## config.mk

```make
export PLATFORM = ihp-sg13g2
export DESIGN_NAME = filter_tap_loader
export DESIGN_NICKNAME = d
export VERILOG_FILES = /design/src/rtl/filter_tap_loader.sv
export SDC_FILE = /design/constraint.sdc
export NUM_CORES = 1
export LEC_CHECK = 0
export BUFFER_PORTS_ARGS = -buffer_cell sg13g2_buf_2
export CAP_MARGIN = 20
export CORE_MARGIN = 20
export CORE_UTILIZATION = 40
export CTS_CLUSTER_SIZE = 5
export DETAILED_ROUTE_END_ITERATION = 6
export SYNTH_ARGS = -nofsm -noshare
export SYNTH_HDL_FRONTEND = slang
export SYNTH_SLANG_ARGS = --single-unit
```

## constraint.sdc

```tcl
create_clock -name i_clk -period 1.1 [get_ports i_clk]
set_input_delay 0.11 -clock i_clk [delete_from_list [all_inputs] [get_ports i_clk]]
set_output_delay 0.11 -clock i_clk [all_outputs]
set_load 0.01 [all_outputs]
```

## src/rtl/filter_tap_loader.sv

```systemverilog
// Coefficient shadow bank plus a load sequencer for one FIR filter tap port:
// collect a coefficient set, then on commit stall samples, write every tap and flush the filter.
module filter_tap_loader #(
    parameter int unsigned N_TAPS     = 9,
    parameter int unsigned TAP_WIDTH  = 16,
    parameter int unsigned ADDR_WIDTH = 4
) (
    input  logic                  i_clk,
    input  logic                  i_rst_n,
    input  logic                  i_coeff_valid,
    output logic                  o_coeff_ready,
    input  logic [TAP_WIDTH-1:0]  i_coeff_data,
    input  logic                  i_coeff_last,
    input  logic                  i_commit,
    output logic [ADDR_WIDTH-1:0] o_tap_address,
    output logic [TAP_WIDTH-1:0]  o_tap_data,
    output logic                  o_tap_we,
    output logic                  o_pipeline_flush,
    output logic                  o_stream_hold,
    output logic                  o_busy,
    output logic                  o_done,
    output logic                  o_commit_rejected,
    output logic                  o_length_error
);

    localparam int unsigned CNT_W = $clog2(N_TAPS + 1);
    localparam int unsigned IDX_W = (N_TAPS > 1) ? $clog2(N_TAPS) : 1;

    typedef enum logic [2:0] {
        S_IDLE,
        S_HOLD,
        S_WRITE,
        S_FLUSH,
        S_DONE
    } state_t;

    state_t                r_state;
    logic [CNT_W-1:0]      r_wr_ptr;
    logic                  r_in_set;
    logic                  r_bank_valid;
    logic                  r_length_error;
    logic [TAP_WIDTH-1:0]  r_bank [N_TAPS];
    logic [ADDR_WIDTH-1:0] r_rd_ptr;
    logic [ADDR_WIDTH-1:0] r_tap_address;
    logic [TAP_WIDTH-1:0]  r_tap_data;
    logic                  r_tap_we;
    logic                  r_flush;
    logic                  r_hold;
    logic                  r_busy;
    logic                  r_done;
    logic                  r_rejected;
    logic                  r_ready;

    logic                  w_accept;
    logic                  w_set_ok;
    logic                  w_start;
    logic [ADDR_WIDTH-1:0] w_rd_next;

    // r_ready mirrors state==IDLE, so beats are only ever taken while idle
    assign w_accept  = i_coeff_valid & r_ready;
    // wr_ptr saturates at N_TAPS, so N_TAPS-1 on the last beat means exactly N_TAPS beats
    assign w_set_ok  = (r_wr_ptr == CNT_W'(N_TAPS - 1));
    assign w_start   = (r_state == S_IDLE) & i_commit & r_bank_valid & ~w_accept;
    assign w_rd_next = r_rd_ptr + ADDR_WIDTH'(1);

    // Shadow bank storage; contents are don't-care out of reset
    always_ff @(posedge i_clk) begin
        if (w_accept && (r_wr_ptr < CNT_W'(N_TAPS))) begin
            r_bank[IDX_W'(r_wr_ptr)] <= i_coeff_data;
        end
    end

    // Coefficient set tracking: beat count, set validity and length error
    always_ff @(posedge i_clk or negedge i_rst_n) begin
        if (!i_rst_n) begin
            r_wr_ptr       <= '0;
            r_in_set       <= 1'b0;
            r_bank_valid   <= 1'b0;
            r_length_error <= 1'b0;
        end else if (w_accept) begin
            if (i_coeff_last) begin
                r_wr_ptr       <= '0;
                r_in_set       <= 1'b0;
                r_bank_valid   <= w_set_ok;
                r_length_error <= ~w_set_ok;
            end else begin
                r_in_set <= 1'b1;
                if (r_wr_ptr != CNT_W'(N_TAPS)) begin
                    r_wr_ptr <= r_wr_ptr + CNT_W'(1);
                end
                if (!r_in_set) begin
                    r_bank_valid   <= 1'b0;
                    r_length_error <= 1'b0;
                end
            end
        end
    end

    // Load sequencer; every control output is a flop loaded on the transition into its state
    always_ff @(posedge i_clk or negedge i_rst_n) begin
        if (!i_rst_n) begin
            r_state       <= S_IDLE;
            r_rd_ptr      <= '0;
            r_tap_address <= '0;
            r_tap_data    <= '0;
            r_tap_we      <= 1'b0;
            r_flush       <= 1'b0;
            r_hold        <= 1'b0;
            r_busy        <= 1'b0;
            r_done        <= 1'b0;
            r_rejected    <= 1'b0;
            r_ready       <= 1'b1;
        end else begin
            r_done     <= 1'b0;
            r_rejected <= 1'b0;
            case (r_state)
                S_IDLE: begin
                    if (w_start) begin
                        r_state <= S_HOLD;
                        r_hold  <= 1'b1;
                        r_busy  <= 1'b1;
                        r_ready <= 1'b0;
                    end else if (i_commit) begin
                        r_rejected <= 1'b1;
                    end
                end
                S_HOLD: begin
                    r_state       <= S_WRITE;
                    r_rd_ptr      <= '0;
                    r_tap_we      <= 1'b1;
                    r_tap_address <= '0;
                    r_tap_data    <= r_bank[0];
                end
                S_WRITE: begin
                    if (r_rd_ptr == ADDR_WIDTH'(N_TAPS - 1)) begin
                        r_state       <= S_FLUSH;
                        r_tap_we      <= 1'b0;
                        r_tap_address <= '0;
                        r_tap_data    <= '0;
                        r_flush       <= 1'b1;
                    end else begin
                        r_rd_ptr      <= w_rd_next;
                        r_tap_address <= w_rd_next;
                        r_tap_data    <= r_bank[IDX_W'(w_rd_next)];
                    end
                end
                S_FLUSH: begin
                    r_state <= S_DONE;
                    r_flush <= 1'b0;
                    r_hold  <= 1'b0;
                    r_done  <= 1'b1;
                end
                S_DONE: begin
                    r_state <= S_IDLE;
                    r_busy  <= 1'b0;
                    r_ready <= 1'b1;
                end
                default: begin
                    r_state       <= S_IDLE;
                    r_tap_we      <= 1'b0;
                    r_tap_address <= '0;
                    r_tap_data    <= '0;
                    r_flush       <= 1'b0;
                    r_hold        <= 1'b0;
                    r_busy        <= 1'b0;
                    r_ready       <= 1'b1;
                end
            endcase
        end
    end

    assign o_coeff_ready     = r_ready;
    assign o_tap_address     = r_tap_address;
    assign o_tap_data        = r_tap_data;
    assign o_tap_we          = r_tap_we;
    assign o_pipeline_flush  = r_flush;
    assign o_stream_hold     = r_hold;
    assign o_busy            = r_busy;
    assign o_done            = r_done;
    assign o_commit_rejected = r_rejected;
    assign o_length_error    = r_length_error;

endmodule

```

==> results of run 1 <==
## per-stage QoR
stage          hold slack, ns  total power [mW]  cell area, µm²  setup TNS [ns]
6_report                0.146              15.8           20700           -1.61
5_1_grt                 0.131              16.1           20700           -8.52
4_1_cts                 0.130              15.8           20500           -2.85
3_5_place_dp            0.282              9.40           18200           -3.93
3_3_place_gp            0.278              9.40           18200           -3.97
2_1_floorplan           0.192              9.31           17100        -0.00891
## kinds of logic (layout without fill, tap and decap cells)
kind of cell	count (synthesis)	in the layout
DFF	185	185
other	1	144
AOI/OAI and AO/OA	173	173
muxes	177	177
buffers and inverters	107	313
and+or+nand+nor	94	94
xor gates and xnor gates	2	2
## area by class of cell
cell class | count | share of cell area
Multi-Input combinational cell | 446 | 0.284
Timing Repair Buffer | 226 | 0.145
Sequential cell | 185 | 0.438
Clock inverter | 7 | 0.00184
Tie cell | 144 | 0.0505
Inverter | 30 | 0.00815
Clock buffer | 50 | 0.0730
## sequential cells by signal, summed over array words and instances, names as in the netlist
name               flops
o_length_error         1
r_bank_valid           1
o_coeff_ready          1
o_busy                 1
r_rd_ptr               4
o_done                 1
o_tap_data            16
o_tap_address          4
r_state                3
r_wr_ptr               4
o_pipeline_flush       1
o_stream_hold          1
o_tap_we               1
r_in_set               1
r_bank               144
o_commit_rejected      1
## what timing repair did
action,CTS,global route
setup buffers,6,12
pin swaps,32,19
setup endpoints to repair,110,135
hold endpoints to repair,41,0
hold buffers,19,0
resized for setup,33,23
## per-layer routing
metal | global-route usage | vias up | part of all wire
Metal1 | - | 3355 | -
Metal3 | 0.121 | 129 | 0.48
Metal4 | 0.000301 | 2 | 0.019
Metal5 | 0 | - | 0.00072
Metal2 | 0.163 | 2886 | 0.50
## worst register-to-register path, stage by stage, from the launching register on
cell,delay (ns)
dfrbpq_1,0.23
buf_8,0.11
buf_2,0.12
buf_8,0.11
buf_2,0.09
a221oi_1,0.11
a21oi_1,0.06
o21ai_1,0.16
a22oi_1,0.08
## cell usage in the layout (no fill, tap or decap)
| master | synthesis | final |
|---|---|---|
| dfrbpq_1 | 185 | 181 |
| mux2_1 | 177 | 177 |
| tiehi | 1 | 144 |
| buf_1 | 29 | 79 |
| buf_8 | 11 | 72 |
| a22oi_1 | 70 | 70 |
| buf_2 | 16 | 69 |
| o21ai_1 | 56 | 56 |
| nor2_1 | 45 | 45 |
| inv_1 | 28 | 34 |
| buf_16 | 3 | 25 |
| a21oi_1 | 26 | 24 |
| dlygate4sd3_1 | 0 | 19 |
| a221oi_1 | 17 | 17 |
| buf_4 | 18 | 12 |
| nand2_1 | 11 | 8 |
| nand3_1 | 8 | 8 |
| nand2b_1 | 6 | 6 |
| nor2b_1 | 7 | 6 |
| nand2_2 | 1 | 4 |
| nor3_2 | 1 | 4 |
| a21o_1 | 4 | 4 |
| dfrbpq_2 | 0 | 4 |
| inv_2 | 2 | 3 |
| nor2_2 | 3 | 3 |
| nor2b_2 | 1 | 2 |
| and2_1 | 2 | 2 |
| xnor2_1 | 2 | 2 |
| a21oi_2 | 0 | 2 |
| nand3b_1 | 2 | 2 |
| and2_2 | 1 | 1 |
| nand2b_2 | 1 | 1 |
| nor3_1 | 4 | 1 |
| nand4_1 | 1 | 1 |
## power by group through the flow
stage	combinational [mW]	clock (mW)	sequential, mW
after global routing	0.273	6.74	9.13
after floorplan	0.103	0	9.21
after detailed placement	0.191	0	9.21
after CTS	0.234	6.47	9.13
final	0.238	6.41	9.13
after global placement	0.188	0	9.21
## worst max path at each step
| stage | start | to | slack (ns) |
|---|---|---|---|
| after floorplan | r_rd_ptr[1] | o_tap_data[10] | -0.001 |
| after CTS | r_rd_ptr[1] | o_tap_data[4] | -0.11 |
| after global placement | r_rd_ptr[1] | o_tap_data[1] | -0.12 |
| after global routing | r_rd_ptr[1] | o_tap_data[4] | -0.19 |
| final | r_rd_ptr[2] | o_tap_data[3] | -0.1 |
| after detailed placement | r_rd_ptr[1] | o_tap_data[4] | -0.13 |
==> summary.txt, run 1 <==
Run status
  – Status: complete, but fails checks
  – Failing checks: max-fanout violations, negative setup slack

STA
  – Setup WS post-layout: -0.0985 ns
  – Slew HR: 0.882
  – Max Slew Vio Count: 0
  – Setup Skew: 0.00432 ns
  – Crit path time final: 1.20 ns
  – Max-fanout violation count: 1
  – Pin slew with the least headroom to its limit: 0.297 ns
  – Final Hold Vio Count: 0
  – RSZ-0062 raised after global routing: true
  – Final setup viols: 40
  – Final worst-path cycle share: 1.09
  – Fmax: 0.834 GHz

Floorplanning
  – Core ar.: 0.0393 mm²
  – Height of the die: 240 µm
  – Die area: 0.0578 mm²
  – # Taps: 0
  – # rows: 52
  – Starting density of the core: 0.409
  – Die X: 240 µm
  – I/O Pins: 49

Synth
  – Mapped Area: 0.0161 mm²
  – Post-synthesis simple-gate area fraction: 0.0489
  – Synth top area share: 0.564
  – Yosys top cell by area: dfrbpq_1
  – XOR/XNOR Fraction of Synth Area: 0.00181
  – Syn_area_per_cell: 21.8 µm²
  – Post-synthesis compound-gate area fraction: 0.112
  – Most numerous cell in the Yosys netlist: dfrbpq_1
  – Synth cell count leaders: dfrbpq_1 (185), mux2_1 (177), a22oi_1 (70)
  – Largest family of logic cells by synthesized area: multiplexers
  – Flops & latches, synth: 185
  – Main area contributors after synthesis: dfrbpq_1 (56%), mux2_1 (20%), a22oi_1 (4.7%)
  – Cell variety after synth: 31
  – Mux contribution to synthesized area: 0.200
  – Synth Warn #: 1
  – Post-synth top flop: dfrbpq_1
  – Sequential-to-total area share from yosys stat: 0.564
  – Post-Syn Instances: 739

Drt
  – WL Metal4: 570 µm
  – Final ANT Viol Nets: 0
  – Routed via count: 6372
  – DR WL/cell: 27.9 µm
  – Metal3 wire length: 14600 µm
  – Final wirelength: 30400 µm
  – Remaining DRCs: 0
  – Vias/cell: 5.86
  – WL Metal2: 15200 µm
  – First drt pass iteration count: 5
  – Initial drt markers: 274

Power
  – Sw Share: 0.141
  – Peak supply drop: 0.0192 V
  – Sequential share of power: 0.579
  – Psw: 2.23 mW
  – Power per Cell Area: 762 mW/mm²
  – Clk pwr share: 0.406
  – Lkg Pwr: 1330 nW
  – Gate power share: 0.015
  – Pint: 13.5 mW

Placed design
  – Place WS: -0.132 ns
  – Port Buffers: 48
  – RD Place Congestion: 0.481
  – Placed cell count: 994
  – Post-DP HPWL: 22700 µm

Global route
  – Antenna violations before repair: 0
  – Number of global-route vias before repair: 6757
  – Largest net degree at the start of global routing: 17
  – First-pass GRT wire length: 46700 µm
  – Gr ovfl total: 0
  – All-layer global routing usage: 0.0700

Flow run
  – Max cap viols: 0

Critical path
  – CP max stage delay: 0.23 ns
  – Crit path required time: 1.34 ns
  – CP Cell Sequence: buf_8 -> buf_2 -> buf_8 -> buf_2 -> a221oi_1 -> a21oi_1 -> o21ai_1 -> a22oi_1
  – Critical Path Stages: 8
  – Buf+Inv Stages, Crit Path: 4
  – R2r setup slk: -0.1 ns
  – CP Max Fanout: 8
  – Arrival time worst endpoint: 1.44 ns
  – R2R cell count: 8
  – Critical path capture point type: register
  – Delay-heaviest family, CP: buffers and inverters
  – Type of element launching the critical path: register
  – Critical-path top delay cell: dfrbpq_1
  – Reg-to-reg endpoint: o_tap_data[3]
  – Setup CP Type: register to register
  – RR Startpoint: r_rd_ptr[2]

Clock tree
  – H-Tree Depth: 5
  – CTS tree: built
  – Clock Path Buffers: 3
  – Root buf cell: buf_8
  – CTS clock-pin slew for the worst setup and hold paths: 0.03 ns
  – Clock buffers created by TritonCTS: 49
  – Clk Latency, worst-skew pair: 0.37 ns
  – Clock sink count: 185

Cells and area
  – Final core occ: 0.527
  – Share of cells above drive strength 1: 0.186
  – FF+latch area: 0.00907 mm²
  – Nets: 1103
  – Area added between synthesis and finish: 28.8%
  – Antenna cells: 0
  – Layout Cells excl Fill: 1088
  – Filler Cell Count: 2086
  – Area of the multi-input gates: 0.00588 mm²

Hold path
  – Hold Startpoint: i_coeff_valid
  – Worst Hold End: o_commit_rejected
  – Hold path depth: 5
  – Hold crit path type: input port to register
(Power assumes the default switching activity.)
==> run 2: changes to the inputs <==
==> constraint.sdc (replaced) <==
create_clock -name i_clk -period 1.1 [get_ports i_clk]
set_input_delay 0.22 -clock i_clk [delete_from_list [all_inputs] [get_ports i_clk]]
set_output_delay 0.22 -clock i_clk [all_outputs]
set_load 0.01 [all_outputs]
==> run 2 against run 1 <==
  * The flow still finishes with violations (max-fanout violations, negative setup slack)
  * Via count down 1.4%
  * Sequential share of layout area up 0.51 points
  * Register-to-register slack worse by 0.03 ns
  * First-iteration DRC count up 13%
  * Die area unchanged
  * Largest power group unchanged
  * Final area down 1.1%
  * Global-route usage down 0.15 points
  * Total power about the same
==> summary.txt, run 2 (synthesis results as in run 1) <==
Clock tree
  – Clk Latency, worst-skew pair: 0.37 ns
  – Clock sink count: 185
  – Root buf cell: buf_8
  – Clock Path Buffers: 3
  – H-Tree Depth: 5
  – CTS tree: built
  – CTS Hold Bufs: 0
  – CTS clock-pin slew for the worst setup and hold paths: 0.03 ns
  – Clock buffers created by TritonCTS: 49

Floorplanning
  – Die area: 0.0578 mm²
  – Starting density of the core: 0.409
  – I/O Pins: 49
  – Die X: 240 µm
  – # rows: 52
  – # Taps: 0
  – Core ar.: 0.0393 mm²
  – Height of the die: 240 µm

Drt
  – Final wirelength: 29500 µm
  – Initial drt markers: 310
  – WL Metal4: 627 µm
  – First drt pass iteration count: 4
  – Routed via count: 6281
  – DR WL/cell: 27.5 µm
  – Final ANT Viol Nets: 0
  – Metal3 wire length: 13900 µm
  – Vias/cell: 5.84
  – Remaining DRCs: 0
  – WL Metal2: 15000 µm

Flow run
  – Max cap viols: 0

Cells and area
  – Filler Cell Count: 2090
  – Largest reg by FF count: r_bank
  – Share of cells above drive strength 1: 0.197
  – Antenna cells: 0
  – Nets: 1092
  – Max reg flops: 144
  – Commonest non-fill, non-tap cell in the layout: dfrbpq_1
  – Area added between synthesis and finish: 27.4%
  – Most frequent cells in the layout: dfrbpq_1 (179), mux2_1 (177), tiehi (144), buf_1 (81), buf_2 (73)
  – Fin area: 0.0205 mm²
  – Layout Cells excl Fill: 1076

Critical path
  – Arrival time worst endpoint: 1.47 ns
  – Delay-heaviest family, CP: buffers and inverters
  – CP Max Fanout: 8
  – Crit path required time: 1.34 ns
  – Buf+Inv Stages, Crit Path: 3
  – Critical path capture point type: register
  – CP max stage delay: 0.23 ns
  – Critical-path top delay cell: dfrbpq_2
  – CP Cell Sequence: buf_2 -> and2_2 -> nand2b_2 -> a221oi_1 -> buf_2 -> buf_8 -> a22oi_1 -> a22oi_1
  – Type of element launching the critical path: register
  – Setup CP Type: register to register

Power
  – Lkg Pwr: 1340 nW
  – Sequential share of power: 0.579
  – Clk pwr share: 0.408
  – Sw Share: 0.143
  – Gate power share: 0.013
  – Power per Cell Area: 770 mW/mm²
  – Peak supply drop: 0.0186 V
  – Pint: 13.5 mW
  – Psw: 2.26 mW

Placed design
  – Placed cell count: 1004
  – RD Place Congestion: 0.479
  – Port Buffers: 48
  – Post-DP Area: 0.0184 mm²
  – Post-DP HPWL: 22300 µm

Global route
  – First-pass GRT wire length: 46200 µm
  – Antenna violations before repair: 0
  – All-layer global routing usage: 0.0685
  – Gr ovfl total: 0
  – Largest net degree at the start of global routing: 17
  – Number of global-route vias before repair: 6819

Run status
  – Status: complete, but fails checks
  – Failing checks: max-fanout violations, negative setup slack

STA
  – RSZ-0062 raised after global routing: true
  – Crit path time final: 1.22 ns
  – Setup WS post-layout: -0.125 ns
  – Final worst-path cycle share: 1.11
  – Setup Skew: 0.00482 ns
  – Final Hold Vio Count: 0
  – Max-fanout violation count: 1
  – Max Slew Vio Count: 0
  – Pin slew with the least headroom to its limit: 0.226 ns
  – Slew HR: 0.910
  – Final setup viols: 66
  – Fmax: 0.816 GHz

Hold path
  – Hold crit path type: input port to register
==> run 2: what timing repair did <==
| item | CTS | global route |
|---|---|---|
| setup buffers | 7 | 9 |
| setup endpoints to repair | 116 | 141 |
| pin swaps | 8 | 17 |
| endpoints found under the hold margin | 0 | 0 |
| resized for setup | 14 | 39 |
==> run 2: final timing paths <==
check / to / slack (ns) / start / depth (start not counted)
max: o_tap_data[9] / -0.12 / r_rd_ptr[1] / 8
min: r_wr_ptr[3] / 0.04 / i_coeff_last / 2
max reg2reg: o_tap_data[9] / -0.12 / r_rd_ptr[1] / 8
min reg2reg: o_busy / 0.29 / o_busy / 2
max in group asynchronous: o_stream_hold / 0.73 / i_rst_n / 2
min in group asynchronous: r_wr_ptr[3] / 0.07 / i_rst_n / 1
==> run 2: power by group through the flow <==
| stage | combinational (mW) | sequential, mW | clock [mW] |
|---|---|---|---|
| global route | 0.233 | 9.13 | 6.77 |
| global placement | 0.193 | 9.21 | 0 |
| floorplan | 0.103 | 9.21 | 0 |
| CTS | 0.197 | 9.13 | 6.47 |
| detailed placement | 0.196 | 9.21 | 0 |
| finish | 0.202 | 9.13 | 6.43 |
==> run 2: area by class of cell <==
cell class	instances	area, µm²	area share
tie cells	144	1050	0.0510
flip-flops and latches	185	9070	0.443
repair buffers	215	2760	0.135
inverters	30	167	0.00815
clock buffers	49	1500	0.0734
multi-input cells	446	5900	0.288
clock inverters	7	38.1	0.00186
==> run 2: stage by stage <==
stage / hold WS [ns] / power [mW] / util / setup WS, ns / setup TNS (ns)
2_1_floorplan: 0.272 / 9.31 / - / -0.00127 / -0.00891
3_3_place_gp: 0.278 / 9.40 / 0.467 / -0.162 / -14.50
3_5_place_dp: 0.282 / 9.40 / 0.467 / -0.163 / -15.13
4_1_cts: 0.0184 / 15.8 / 0.510 / -0.125 / -1.63
5_1_grt: 0.0148 / 16.1 / 0.521 / -0.229 / -9.56
6_report: 0.0395 / 15.8 / 0.521 / -0.125 / -2.12
==> run 2: layer usage <==
| layer | track usage | share of wire | up-vias |
|---|---|---|---|
| Metal4 | 0.000903 | 0.021 | 0 |
| Metal2 | 0.160 | 0.51 | 2852 |
| Metal5 | 0 | 0 | - |
| Metal1 | - | - | 3326 |
| Metal3 | 0.117 | 0.47 | 103 |
==> run 3: changes to the inputs <==
CORE_UTILIZATION = 25   (was 40)
GPL_TIMING_DRIVEN = 0   (was not set)
SETUP_SLACK_MARGIN = 0.02   (was not set)
==> run 3 against run 2 <==
  * The flow still finishes with violations (max-fanout violations, negative setup slack)
  * Sequential power is essentially flat
  * Count of clock-buffer cells in the layout is the same
  * Clock skew grew 0.0041 ns
  * Non-clock buffer count grew 45
  * Hold slack lost 0.010 ns
  * Total power grew 0.49%
  * Combinational power grew 2%
  * Maximum frequency shrank 6.8%
  * Die area grew 49%
  * Via count grew 11%
  * Critical endpoint is now r_bank[6][8]
  * Largest cell class unchanged
==> summary.txt, run 3 (synthesis results as in run 1) <==
Critical path
  – Setup CP Type: register to register
  – Reg-to-reg endpoint: r_bank[6][8]
  – Arrival time worst endpoint: 1.57 ns
  – Type of element launching the critical path: register
  – Critical path capture point type: register
  – RR Startpoint: o_coeff_ready
  – Crit path required time: 1.35 ns
  – R2R cell count: 11
  – R2r setup slk: -0.21 ns
  – CP Launch Point: o_coeff_ready
  – CP Capture Point: r_bank[6][8]
  – CP Max Fanout: 8

Clock tree
  – CTS clock-pin slew for the worst setup and hold paths: 0.03 ns
  – Root buf cell: buf_8
  – CTS tree: built
  – H-Tree Depth: 5
  – Clk Latency, worst-skew pair: 0.38 ns
  – Clock Path Buffers: 3
  – Clock sink count: 185
  – Clock buffers created by TritonCTS: 49

Cells and area
  – Nets: 1137
  – Antenna cells: 0
  – Filler Cell Count: 3822
  – Most frequent cells in the layout: dfrbpq_1 (179), mux2_1 (177), tiehi (144), buf_1 (94), buf_8 (81)
  – Area added between synthesis and finish: 41.3%
  – Commonest non-fill, non-tap cell in the layout: dfrbpq_1
  – Fin area: 0.0227 mm²
  – Max reg flops: 144
  – Largest reg by FF count: r_bank
  – Share of cells above drive strength 1: 0.232

Placed design
  – Port Buffers: 32
  – Post-DP Area: 0.0179 mm²
  – RD Place Congestion: 0.465
  – Post-DP HPWL: 28100 µm

Drt
  – WL Metal4: 1840 µm
  – Metal3 wire length: 16700 µm
  – Vias/cell: 6.22
  – WL Metal2: 20300 µm
  – Initial drt markers: 404
  – Final wirelength: 38900 µm
  – Remaining DRCs: 0
  – Final ANT Viol Nets: 0
  – First drt pass iteration count: 5
  – Routed via count: 6971
  – DR WL/cell: 34.7 µm

Floorplanning
  – Core ar.: 0.0632 mm²
  – # rows: 66
  – Die X: 294 µm
  – Die area: 0.0862 mm²
  – Height of the die: 294 µm
  – # Taps: 0
  – I/O Pins: 49
  – Starting density of the core: 0.254

STA
  – Slew HR: 0.887
  – Final Hold Vio Count: 0
  – Crit path time final: 1.31 ns
  – Max-fanout violation count: 1
  – Setup TNS: -20.17 ns
  – Final worst-path cycle share: 1.19
  – Max Slew Vio Count: 0
  – Hold slack: 0.0293 ns
  – Setup WS post-layout: -0.214 ns
  – RSZ-0062 raised after global routing: true
  – Final setup viols: 170
  – Setup Skew: 0.00893 ns
  – Pin slew with the least headroom to its limit: 0.284 ns
  – Fmax: 0.761 GHz

Global route
  – Number of global-route vias before repair: 7222
  – All-layer global routing usage: 0.0582
  – Largest net degree at the start of global routing: 17
  – Gr ovfl total: 0
  – First-pass GRT wire length: 55900 µm
  – Antenna violations before repair: 0

Run status
  – Status: complete, but fails checks
  – Failing checks: max-fanout violations, negative setup slack

Power
  – Total power draw: 15.8 mW
  – Lkg Pwr: 2750 nW
  – Peak supply drop: 0.0121 V
  – Power per Cell Area: 697 mW/mm²

Hold path
  – Hold Startpoint: i_coeff_last
  – Hold crit path type: input port to register

Flow run
  – Max cap viols: 0
run 3: worst min path at each step:
stage | endpoint | slack [ns] | cells past startpoint
2_1_floorplan | o_commit_rejected | 0.27 | 1
3_3_place_gp | o_busy | 0.28 | 2
3_5_place_dp | o_stream_hold | 0.29 | 2
4_1_cts | r_wr_ptr[3] | 0.01 | 2
5_1_grt | r_wr_ptr[3] | 0.01 | 2
6_report | r_wr_ptr[3] | 0.03 | 2
run 3: critical path, cell delays in order (launching register included):
cell and delay, ns:
dfrbpq_1 0.17, nand2b_1 0.10, buf_8 0.10, buf_1 0.08, nor2_2 0.06, buf_2 0.08
nand2_2 0.06, nor3_2 0.12, buf_8 0.11, buf_16 0.07, buf_16 0.07, mux2_1 0.16
run 3: timing repair:
action	CTS	global route
endpoints found under the setup margin	127	180
hold buffers	0	0
pin swaps	34	39
setup buffers	67	36
resized for setup	198	84
run 3: per-layer routing:
layer   track usage  share of wire  up-vias
Metal2        0.145           0.52     3306
Metal3       0.0911           0.43      228
Metal4      0.00250          0.047        2
Metal1            -              -     3435
Metal5            0        0.00054        -
run 3: layout make-up:
cell class | count | area, µm² | area share
Sequential cell | 185 | 9070 | 0.399
Multi-Input combinational cell | 446 | 5960 | 0.262
Timing Repair Buffer | 188 | 3510 | 0.154
Clock buffer | 49 | 1500 | 0.0662
Buffer | 72 | 1420 | 0.0625
Tie cell | 144 | 1050 | 0.0460
Inverter | 30 | 172 | 0.00759
Clock inverter | 7 | 38.1 | 0.00168
run 3: stage by stage:
stage,std cells,util,setup WS (ns)
floorplan,882,-,-0.00127
global placement,914,0.275,-0.170
detailed placement,983,0.283,-0.835
CTS,1103,0.342,-0.238
global route,1121,0.359,-0.267
finish,1121,0.359,-0.214
run 3: report_power, final:
part,internal (mW),switching (mW)
combinational,0.0423,0.164
sequential,9.12,0.0119
clock,4.34,2.17
total,13.5,2.34
